==> src/rtl/vector_alu_sequencer.sv <==
// Issues the lanes of one vector operation to a single shared scalar ALU,
// one lane per cycle, and gathers the lane results into a result vector.
module vector_alu_sequencer #(
  parameter int LANES = 4,
  parameter int WIDTH = 32
) (
  input  logic                   clk,
  input  logic                   rst_n,
  input  logic                   start,
  input  logic [2:0]             op,
  input  logic                   vcsub,
  input  logic [LANES*WIDTH-1:0] vec_a,
  input  logic [LANES*WIDTH-1:0] vec_b,
  input  logic                   abort,
  output logic                   busy,
  output logic                   done,
  output logic [LANES*WIDTH-1:0] result,
  output logic [2:0]             alu_op,
  output logic                   alu_vcsub,
  output logic [WIDTH-1:0]       alu_a,
  output logic [WIDTH-1:0]       alu_b,
  input  logic [WIDTH-1:0]       alu_out
);

  localparam int LW = (LANES > 1) ? $clog2(LANES) : 1;

  typedef enum logic [1:0] {IDLE, ISSUE, DONE} state_t;

  state_t                 state, state_n;
  logic [LW-1:0]          lane;
  logic [2:0]             op_q;
  logic                   vcsub_q;
  logic [LANES*WIDTH-1:0] a_q, b_q;
  logic                   last_lane;

  assign last_lane = (lane == LW'(LANES - 1));

  always_comb begin
    state_n = state;
    case (state)
      IDLE:    if (start) state_n = ISSUE;
      ISSUE:   if (abort) state_n = IDLE;
               else if (last_lane) state_n = DONE;
      DONE:    state_n = IDLE;
      default: state_n = IDLE;
    endcase
  end

  // An aborted ISSUE cycle does not write its lane, so unissued lanes stay 0.
  always_ff @(posedge clk or negedge rst_n) begin
    if (!rst_n) begin
      state   <= IDLE;
      lane    <= '0;
      op_q    <= '0;
      vcsub_q <= 1'b0;
      a_q     <= '0;
      b_q     <= '0;
      result  <= '0;
    end else begin
      state <= state_n;
      case (state)
        IDLE: begin
          if (start) begin
            op_q    <= op;
            vcsub_q <= vcsub;
            a_q     <= vec_a;
            b_q     <= vec_b;
            result  <= '0;
            lane    <= '0;
          end
        end
        ISSUE: begin
          if (!abort) begin
            result[int'(lane)*WIDTH +: WIDTH] <= alu_out;
            if (!last_lane) lane <= lane + LW'(1);
          end
        end
        default: ;
      endcase
    end
  end

  // The ALU inputs are held at zero outside ISSUE so the idle ALU stays quiet.
  always_comb begin
    alu_op    = 3'b000;
    alu_vcsub = 1'b0;
    alu_a     = '0;
    alu_b     = '0;
    if (state == ISSUE) begin
      alu_op    = op_q;
      alu_vcsub = vcsub_q;
      alu_a     = a_q[int'(lane)*WIDTH +: WIDTH];
      alu_b     = b_q[int'(lane)*WIDTH +: WIDTH];
    end
  end

  assign busy = (state != IDLE);
  assign done = (state == DONE);

endmodule

==> config.mk <==
export PLATFORM = asap7
export DESIGN_NAME = vector_alu_sequencer
export DESIGN_NICKNAME = d
export VERILOG_FILES = /design/src/rtl/vector_alu_sequencer.sv
export SDC_FILE = /design/constraint.sdc
export NUM_CORES = 1
export LEC_CHECK = 0
export BUFFER_PORTS_ARGS = -buffer_cell BUFx2_ASAP7_75t_R
export CORE_MARGIN = 1.5
export CORE_UTILIZATION = 45
export CORNER = TC
export DETAILED_ROUTE_END_ITERATION = 10
export PLACE_DENSITY = 0.72
export SYNTH_ARGS = -nofsm -noshare
export SYNTH_HDL_FRONTEND = slang
export SYNTH_SLANG_ARGS = --single-unit
==> constraint.sdc <==
# times in ps, capacitances in fF
create_clock -name clk -period 254 [get_ports clk]
set_input_delay 12.7 -clock clk [delete_from_list [all_inputs] [get_ports clk]]
set_output_delay 12.7 -clock clk [all_outputs]
set_load 1 [all_outputs]
* Word-level counts from Yosys, hierarchy flattened
Cells that the tools add are included.
Cells by class: reductions and logical operators 7, add/subtract/negate cells 2, shift operators 4, mux-type cells 16, equal/unequal tests 7
Operators by type and width (number):
- 2-to-1 mux 128 bit | 2
- one-hot mux 128 bit (2 select lines) | 1
- indexed part select 128 x 8 -> 32 bit | 2
- bitwise mux 128 bit | 1
- variable shift 32 x 33 -> 128 bit, first input constant | 1
- indexed part select 32 x 33 -> 128 bit | 1
- 2-to-1 mux 32 bit | 2
- negation 7 -> 33 bit | 1
- 2-to-1 mux 2 bit | 6
- one-hot mux 2 bit (2 select lines) | 2
- != test 2 bit, second input constant | 3
- == test 2 bit, second input constant | 2
- AND reduction 2 bit | 2
- AND reduction 4 bit | 1
- nonzero test 2 bit | 2
- 2-to-1 mux 3 bit | 1
- != test 3 bit, second input constant | 1
- AND reduction 3 bit | 1
- adder 2 x 1 -> 2 bit, second input constant | 1
- == test 2 x 1 -> 1 bit, second input constant | 1
- zero test 2 bit | 1
- 2-to-1 mux 1 bit | 1
Word-level totals: output and inout port bits 198, register bits 392

* Depth between registers and ports, before layout
Gate-level depths: netlist (run 1).
word-level depth 5, depth in mapped cells 6, depth with buffers taken out 3

* Worst setup path after synthesis (run 1)
No wires, ideal clock.
path type register to register, start register state[0], end register result[22], stages on the path, launching flop included 5, slack 22.1 ps, setup time 8.4 ps, arrival time 223.6 ps, path buffers 2, data required time 245.6 ps, cells stage by stage DFFASRHQNx1 -> BUFx4f -> OR5x2 -> BUFx4f -> AO21x2
Between the ends: longest elaborated chain between the ends 3, elaborated cells between the ends (all ways) 7, classes of those cells 3 x eq/ne; 1 x mux; 3 x reduce/logical
Ends and longest elaborated chain:
- start, declared | line 29 | state_t state, state_n;
- start signal, assigned | line 60 | state <= state_n;
- == test 2 x 1 -> 1 bit or zero test 2 bit (tied branches) | line 61 | case (state)
- != test 2 bit (no source line) or nonzero test 2 bit (tied branches)
- AND reduction 3 bit (no source line)
- end signal, assigned by index | line 74 | result[int'(lane)*WIDTH +: WIDTH] <= alu_out;
- end, declared | line 17 | output logic [LANES*WIDTH-1:0] result,
Several ways; a longest one is shown, not always the timed one. A chain may end at the register's enable or synchronous reset.

* Final worst setup path (run 1)
start register lane[0], end output port alu_a[20]
Between the ends: longest elaborated chain between the ends 2
Ends and longest elaborated chain:
- start, declared | line 30 | logic [LW-1:0] lane;
- start signal, assigned | line 75 | if (!last_lane) lane <= lane + LW'(1);
- indexed part select 128 x 8 -> 32 bit | line 92 | alu_a = a_q[int'(lane)*WIDTH +: WIDTH];
- 2-to-1 mux 32 bit | line 89 | if (state == ISSUE) begin
- end, declared | line 20 | output logic [WIDTH-1:0] alu_a,
No other way between the ends.

==> flow_summary.toml, run 1 <==
[die]
core_um2 = 625.1
die_y_um = 28.23
ios = 494
initial_utilization_pct = 45.82
dieArea_um2 = 796.8
die_x_um = 28.23
rows = 92

[layout]
fill_cells = 2101
nNetsFinal = 4404
design_area_um2 = 460.5
diodes = 0
area_growth_pct = 60.78
drive_gt1_share_pct = 52.40
mostFrequentLayoutCells = "BUFx2 (1662), DFFASRHQNx1 (392), TIEHIx1 (392), AO21x1 (347), NOR2x1 (345)"
final_common_cell = "BUFx2"

[min_path]
holdCritPathClass = "in -> reg"
hold-path-endpoint = "a_q[112]"
holdPathStages = 6
worstHoldStart = "vec_a[112]"

[yosys]
synth_seq_cells = 392
synthTopCellsByArea = "DFFASRHQNx1 (52%), NOR2x1 (11%), AO21x1 (11%), OA211x2 (5.2%), NAND2x1 (4.0%)"
synth.largest_area_cell = "DFFASRHQNx1"
yosysWarningCount = 1
synth_comb_area_leader = "compound AO/OA/AOI/OAI gates"
ys_seq_area_share_pct = 51.88
synth-xor-area-share_pct = 0
ys_types = 26
yosys.area.top_type_share_pct = 51.88
synthSimpleGateAreaFrac_pct = 19.01
netlist_area_um2 = 286.4
synth_compound_area_share_pct = 19.98
postSynthAreaPerCell_um2 = 0.1424
synthAdderAreaFrac_pct = 0
syn_inst = 2012

[detailed_routing]
final_antenna_net_count = 0
vias = 31420
post-route-drc-count = 0
drt-total-wl_um = 11840
routed_via_density = 7.215
first_pass_iters = 4
drt-wirelength-per-cell_um = 2.718
drt_iter0_drc = 1095

[clock_network]
insertion_delay_ps = 95
cts.sinks = 392
cts_buffers = 23
clock_path_buffers = 3
htreeDepth = 1
clk_pin_slew_ps = 25
cts_tree = "done"
root_buffer = "BUFx8"

[global_routing]
grt_pass1_wl_um = 13410
grt-busiest-layer = "M2"
overflow = 0
grt_use_total_pct = 12.98
use_m4_pct = 4.026
grt_pass1_vias = 24060
m3_usage_pct = 27.19
grt_max_degree = 54
use_m2_pct = 28.72

[timing]
worst_pin_slew_ps = 267.1
slew_headroom_pct = 16.52
setup_ws_ps = -99.04
setup_violations = 422
slew_viol_final = 0
report.final.hold_viol_count = 0
rsz0062_at_grt = "true"
finalCriticalPeriod_ps = 353.0
min_period_over_period_pct = 139.0
fin_skew_ps = 10.63
fmax_ghz = 2.833

[placed_design]
place_area_um2 = 343.9
place_ws_ps = -12.98
gp_congestion = 0.6023
portBuffers = 493
hpwlAfterDp_um = 5719

[setup_path]
end_kind = "output pin"
rr_worst_depth = 7
rr_endpoint = "result[124]"
cp_slowest_stage_delay_ps = 64
rrSetupSlack_ps = -38
worstPathCellList = "BUFx3 > BUFx12f > BUFx6f > NAND2x1 > OA211x2 > OA21x2 > BUFx2"
reg2reg_from = "lane[0]"
arrival_ps = 340
crit_fanout = 9
start_kind = "register"
critPathKind = "reg -> out"
required_ps = 241
cpMaxStageDelayCell = "DFFASRHQNx1"

[pwr]
finalPower_mw = 8.077
p_per_area_nw_per_um2 = 17540
power_leakage_nw = 359.8
ir_drop_mv = 7.383

[run_status]
violations = "negative setup slack"
status = "complete, but fails checks"

[run]
drv_cap = 0
==> timing repair <==
action                     4_1_cts  5_1_grt
setup buffers                   16       13
cloned                          16       24
hold endpoints to repair       784      330
pin swaps                       31       40
hold buffers                   624      580
resized for setup               99      149
setup endpoints to repair      280      435
==> cells by family after synthesis <==
family / Yosys count
AND/OR/NAND/NOR: 603
other: 1
AO/OA/AOI/OAI: 586
flip-flops: 392
buffers and inverters: 430
==> synth_stat cells <==
library cell,count
AO32x1,33
INVx1,259
NAND2x1,132
AND4x1,32
DFFASRHQNx1,392
AOI22x1,2
OR4x1,1
OR3x1,2
BUFx2,74
AND2x2,5
OR5x2,1
AND3x1,33
BUFx3,76
OA211x2,128
INVx3,1
NOR2x1,363
OA21x2,64
AO21x1,347
BUFx6f,11
BUFx4f,9
AND5x1,32
OAI22x1,1
NOR3x2,1
TIEHIx1,1
OR5x1,1
AO21x2,11
==> flip-flops by register name, indices dropped and copies added, names as in the netlist <==
signal / count
state: 2
lane: 2
op_q: 3
result: 128
a_q: 128
vcsub_q: 1
b_q: 128
==> final cells by class <==
class | count | area [um^2] | share of cell area (%)
Timing Repair Buffer | 1850 | 151.8 | 32.96
Sequential cell | 392 | 148.6 | 32.27
Multi-Input combinational cell | 1189 | 115.2 | 25.02
Tie cell | 392 | 17.15 | 3.723
Inverter | 260 | 11.42 | 2.479
Clock buffer | 33 | 8.602 | 1.868
Tap cell | 231 | 6.736 | 1.463
Clock inverter | 8 | 0.9914 | 0.2153
==> worst max path at each step <==
| stage | end | startpoint |
|---|---|---|
| 2_1_floorplan | result[22] | state[0] |
| 3_3_place_gp | result[47] | state[0] |
| 3_5_place_dp | result[11] | state[0] |
| 4_1_cts | alu_b[7] | lane[0] |
| 5_1_grt | alu_b[11] | lane[0] |
| 6_report | alu_a[20] | lane[0] |
==> metrics by stage <==
| stage | hold slack, ps | TNS [ps] | utilization [%] | instances |
|---|---|---|---|---|
| final | 1.437 | -11664 | 73.67 | 4355 |
| after global routing | -0.1432 | -14416 | 73.67 | 4355 |
| after CTS | -37.98 | -7416 | 65.11 | 3740 |
| after detailed placement | 26.56 | -587.5 | 55.02 | 3043 |
| after global placement | 27.07 | -428.5 | 55.02 | 3043 |
| after floorplan | -8.463 | 0 | - | 2403 |
==> metal layers <==
| metal | up-vias | routed length [um] |
|---|---|---|
| M7 | - | 0 |
| M6 | 0 | 5 |
| M5 | 10 | 899 |
| M4 | 749 | 1954 |
| M3 | 4125 | 5959 |
| M2 | 16130 | 3017 |
| M1 | 10410 | - |
==> worst max-delay path: cells and delay by family, from the launching register on <==
| family | cells | cell delay [ps] |
|---|---|---|
| simple gates | 1 | 11 |
| buf+inv | 4 | 100 |
| flops | 1 | 64 |
| compound gates | 2 | 64 |
==> power breakdown <==
| part | total (mW) | internal, mW | switching (mW) |
|---|---|---|---|
| logic | 3.94 | 2.08 | 1.85 |
| registers | 2.73 | 2.22 | 0.503 |
| clock network | 1.42 | 0.724 | 0.692 |
| total | 8.08 | 5.03 | 3.05 |
(Power assumes the default switching activity.)
==> run 2, diff against run 1 <==
--- a/config.mk
+++ b/config.mk
@@ -6,10 +6,12 @@
 export NUM_CORES = 1
 export LEC_CHECK = 0
 export BUFFER_PORTS_ARGS = -buffer_cell BUFx2_ASAP7_75t_R
+export CORE_ASPECT_RATIO = 0.5
 export CORE_MARGIN = 1.5
 export CORE_UTILIZATION = 45
 export CORNER = TC
 export DETAILED_ROUTE_END_ITERATION = 10
+export HOLD_SLACK_MARGIN = 6.0
 export PLACE_DENSITY = 0.72
 export SYNTH_ARGS = -nofsm -noshare
 export SYNTH_HDL_FRONTEND = slang
==> run 2 against run 1 <==
The flow finishes with violations (negative hold slack, negative setup slack). Setup slack got worse by 5.8 ps. Non-clock buffer count increased by 241. Clock power down 8%. Clock skew shrank 1.9 ps. Count of clock-buffer cells in the layout unchanged. Combinational power is 13% higher. Wire length grew 8.9%. Fmax decreased by 1.6%.
==> flow_summary.toml, run 2 (synthesis gave the netlist of run 1 again) <==
[detailed_routing]
wl_m4_um = 1828
final_antenna_net_count = 0
drt_iter0_drc = 929
vias = 33190
routed_via_density = 7.333
drt-wirelength-per-cell_um = 2.848
post-route-drc-count = 0
route.m3.wl_um = 6606
drt-m2-wl_um = 3154
first_pass_iters = 5
drt-total-wl_um = 12890

[setup_path]
arrival_ps = 346
crit_buf_inv = 4
end_kind = "output pin"
cpMaxStageDelayCell = "DFFASRHQNx1"
critPathTopFamily = "buffers and inverters"
cp_slowest_stage_delay_ps = 68
worstPathCellList = "BUFx3 > BUFx6f > BUFx4 > OA211x2 > OA21x2 > BUFx6f"
critPathKind = "reg -> out"
required_ps = 241
start_kind = "register"
crit_top_cell = "BUFx6f"
crit_fanout = 13

[layout]
final_common_cell = "BUFx2"
drive_gt1_share_pct = 57.00
diodes = 0
mostFrequentLayoutCells = "BUFx2 (1812), DFFASRHQNx1 (392), TIEHIx1 (392), AO21x1 (347), INVx1 (257)"
area_growth_pct = 72.46
design_area_um2 = 493.9
reg.largest.list = "a_q (128), b_q (128), result (128)"
nNetsFinal = 4646

[run_status]
violations = "negative hold slack, negative setup slack"
status = "complete, but fails checks"

[die]
ios = 494
die_x_um = 38.68
initial_utilization_pct = 45.79
core_um2 = 625.5
die_y_um = 20.84
rows = 65
dieArea_um2 = 806.0

[clock_network]
clock_path_buffers = 3
htreeDepth = 1
cts.sinks = 392
cts_buffers = 21
insertion_delay_ps = 95
clk_pin_slew_ps = 21
cts_tree = "done"
root_buffer = "BUFx8"

[global_routing]
grt_pass1_vias = 23810
overflow = 0
grt_use_total_pct = 12.46
grt_max_degree = 80
grt_pass1_wl_um = 12880

[timing]
setup_ws_ps = -104.8
rsz0062_at_grt = "true"
fin_skew_ps = 8.724
fmax_ghz = 2.787
slew_viol_final = 0
min_period_over_period_pct = 141.3
setup_violations = 418
report.final.hold_viol_count = 68
worst_pin_slew_ps = 266.9
slew_headroom_pct = 16.59
finalCriticalPeriod_ps = 358.8
whs_ps = -18.11

[pwr]
finalPower_mw = 8.528
power_leakage_nw = 412.0
p_per_area_nw_per_um2 = 17260
ir_drop_mv = 10.67

[placed_design]
place_area_um2 = 341.7
gp_congestion = 0.5756
hpwlAfterDp_um = 5565
portBuffers = 493

[run]
drv_cap = 0

[min_path]
holdCritPathClass = "in -> reg"
## run 2: metal layers
| layer | share of wire [%] | global-route usage [%] | vias to the layer above |
|---|---|---|---|
| M2 | 24 | 25.73 | 17090 |
| M3 | 51 | 27.76 | 4137 |
| M7 | 0.12 | 0 | - |
| M5 | 9.9 | 4.635 | 26 |
| M1 | - | - | 10890 |
| M6 | 0.11 | 0 | 12 |
| M4 | 14 | 2.425 | 1036 |
## run 2: power by group
group,leakage (nW),switching [mW],internal (mW)
sequential,63.9,0.551,2.22
combinational,336,2.01,2.44
clock,12.1,0.680,0.626
total,412,3.24,5.28
## run 2: tightest hold or removal path, stage by stage
cell    delay [ps]
BUFx2           15
BUFx2           17
BUFx2           22
AO32x1          25
## run 2: through the flow
step	cells	setup TNS, ps	setup WS, ps	util, %
floorplan	2403	0	22.07	-
global placement	2966	-236.3	-8.679	54.62
detailed placement	2966	-342.2	-11.10	54.62
CTS	3646	-7894	-95.40	64.49
global route	4526	-19302	-113.8	78.97
finish	4526	-15605	-104.8	78.97
## run 2: path summary, 6_finish.rpt
check / from / endpoint / slack (ps) / cells after the start
worst min-delay path: alu_out[18] / result[114] / -18 / 4
worst max-delay path: lane[0] / alu_a[29] / -105 / 6
worst min register to register: result[119] / result[119] / 67 / 2
min in group asynchronous: rst_n / b_q[115] / 20 / 5
worst max register to register: lane[0] / result[39] / -71 / 11
max in group asynchronous: rst_n / b_q[112] / 69 / 6
## run 2: final cells by class
type                            count  area, um^2
Clock buffer                       33       7.611
Clock inverter                      3      0.6269
Fill cell                        2124       131.5
Inverter                          260       11.45
Multi-Input combinational cell   1192       120.5
Sequential cell                   392       148.6
Tap cell                          163       4.753
Tie cell                          392       17.15
Timing Repair Buffer             2091       183.3
## run 2: what timing repair did
action	CTS	global route
endpoints found under the setup margin	272	445
hold buffers	608	755
gates resized for setup	126	385
endpoints found under the hold margin	784	374
setup buffers	13	49
pin swaps	9	119
gates cloned	23	79
==> run 3, diff against run 2 <==
--- a/config.mk
+++ b/config.mk
@@ -5,14 +5,15 @@
 export SDC_FILE = /design/constraint.sdc
 export NUM_CORES = 1
 export LEC_CHECK = 0
-export BUFFER_PORTS_ARGS = -buffer_cell BUFx2_ASAP7_75t_R
 export CORE_ASPECT_RATIO = 0.5
 export CORE_MARGIN = 1.5
 export CORE_UTILIZATION = 45
 export CORNER = TC
+export CTS_BUF_LIST = BUFx2_ASAP7_75t_R
 export DETAILED_ROUTE_END_ITERATION = 10
+export DONT_BUFFER_PORTS = 1
 export HOLD_SLACK_MARGIN = 6.0
-export PLACE_DENSITY = 0.72
+export PLACE_DENSITY = 0.65
 export SYNTH_ARGS = -nofsm -noshare
 export SYNTH_HDL_FRONTEND = slang
 export SYNTH_SLANG_ARGS = --single-unit
==> run 3 against run 2 <==
The run still ends with negative hold slack, negative setup slack unresolved. Setup slack improved by 6.1 ps. Sequential share of layout area increased by 3.5 points. Final area decreased by 10%. Non-clock buffer count decreased by 670. Wire length decreased by 18%. Final cell count decreased by 13%. Clock power decreased by 18%. Critical path depth unchanged. Power decreased by 11%. Combinational power decreased by 15%. First-iteration DRC count decreased by 3.7%. Register-to-register slack improved by 32 ps. Critical endpoint is now alu_b[14].
==> flow_summary.toml, run 3 (synthesis gave the netlist of run 1 again) <==
[layout]
design_area_um2 = 442.9
fill_cells = 2471
seqCellArea_um2 = 148.6
area_growth_pct = 54.64
diodes = 0
reg.largest.list = "a_q (128), b_q (128), result (128)"
fin_cells = 3924
drive_gt1_share_pct = 51.10
nNetsFinal = 4020
multi_input_area_um2 = 122.8
mostFrequentLayoutCells = "BUFx2 (1282), DFFASRHQNx1 (392), TIEHIx1 (392), AO21x1 (347), INVx1 (257)"
final_common_cell = "BUFx2"

[timing]
fmax_ghz = 2.835
rsz0062_at_grt = "true"
min_period_over_period_pct = 138.9
finalCriticalPeriod_ps = 352.7
worst_pin_slew_ps = 260.6
report.final.hold_viol_count = 220
whs_ps = -51.51
setup_ws_ps = -98.74
fin_skew_ps = 11.92
slew_headroom_pct = 18.56
setup_violations = 458
fin_setup_tns_ps = -14833
slew_viol_final = 0

[clock_network]
insertion_delay_ps = 110
clk_pin_slew_ps = 34
cts.sinks = 392
cts_buffers = 66
root_buffer = "BUFx2"
htreeDepth = 3
clock_path_buffers = 3
cts_tree = "done"

[setup_path]
arrival_ps = 340
rr_worst_depth = 9
end_kind = "output pin"
rrSetupSlack_ps = -39
reg2reg_from = "state[1]"
crit_fanout = 8
critPathKind = "reg -> out"
rr_endpoint = "b_q[55]"
start_kind = "register"
required_ps = 241

[placed_design]
portBuffers = 0
dp_cells = 2485
hpwlAfterDp_um = 5152
place_area_um2 = 305.9
gp_congestion = 0.5836

[pwr]
p_per_area_nw_per_um2 = 17190
ir_drop_mv = 5.413
power_leakage_nw = 345.7
finalPower_mw = 7.612

[die]
die_y_um = 20.84
rows = 65
initial_utilization_pct = 45.79
dieArea_um2 = 806.0
ios = 494
die_x_um = 38.68
core_um2 = 625.5

[global_routing]
grt_use_total_pct = 12.18
overflow = 0
grt_max_degree = 153
grt_pass1_wl_um = 12350
grt_pass1_vias = 21730

[run_status]
violations = "negative hold slack, negative setup slack"
status = "complete, but fails checks"

[detailed_routing]
vias = 28300
first_pass_iters = 5
drt-wirelength-per-cell_um = 2.690
drt_iter0_drc = 895
final_antenna_net_count = 0
routed_via_density = 7.212
drt-total-wl_um = 10560
post-route-drc-count = 0

[run]
drv_cap = 0

[min_path]
worstHoldStart = "vec_b[85]"
holdCritPathClass = "in -> reg"
hold-path-endpoint = "b_q[85]"
holdPathStages = 4
-- run 3: cell types whose count changed in the layout (fill, tap and decap cells not counted), sizes merged --
cell / delta
INV: +7
CKINVDC: -1
BUF: -607
AND3: +2
AO21: -3
-- run 3: final cells by class --
cell class / count / area share (%)
clock inverter: 9 / 0.1185
tie: 392 / 3.871
inverter: 260 / 2.591
timing repair buffer: 1421 / 29.50
multi-input combinational: 1191 / 27.72
sequential: 392 / 33.55
clock buffer: 96 / 1.580
tap: 163 / 1.073
-- run 3: metal layers --
| metal | global-route usage (%) | wire length [um] | up-vias |
|---|---|---|---|
| M7 | 0 | 2 | - |
| M2 | 25.32 | 2833 | 14920 |
| M1 | - | - | 9662 |
| M5 | 5.884 | 792 | 12 |
| M4 | 3.560 | 1474 | 687 |
| M6 | 0 | 3 | 2 |
| M3 | 25.08 | 5447 | 3019 |
-- run 3: worst max-delay path, cell delays in order (launching register included) --
cell and delay (ps):
DFFASRHQNx1 62, BUFx6f 25, BUFx4 38, BUFx12f 24, NAND2x1 10, OA211x2 38
OA21x2 27
-- run 3: per-stage QoR --
stage	util [%]	worst slack (ps)
after floorplan	-	22.07
after global placement	48.90	-3.556
after detailed placement	48.90	0.09595
after CTS	59.06	-98.48
after global routing	70.81	-122.0
final	70.81	-98.74
-- run 3: worst max path at each step --
| stage | start | end | slack (ps) | cells past startpoint |
|---|---|---|---|---|
| after global routing | lane[0] | alu_b[4] | -122 | 6 |
| final | lane[0] | alu_b[14] | -99 | 6 |
| after floorplan | state[0] | result[22] | 22 | 4 |
| after CTS | lane[0] | alu_b[6] | -98 | 6 |
| after global placement | lane[0] | alu_a[20] | -4 | 5 |
| after detailed placement | lane[0] | alu_a[20] | 0.1 | 5 |
-- run 3: where the power goes --
group	switching, mW	leakage [nW]	internal [mW]
registers	0.536	63.9	2.21
clock network	0.699	7.01	0.380
logic	1.76	275	2.02
total	3.00	346	4.62
-- run 3: timing repair --
| item | CTS | global route |
|---|---|---|
| hold endpoints to repair | 784 | 319 |
| pin swaps | 33 | 47 |
| endpoints found under the setup margin | 166 | 457 |
| gates cloned | 44 | 53 |
| hold buffers | 533 | 655 |
| setup buffers | 26 | 28 |
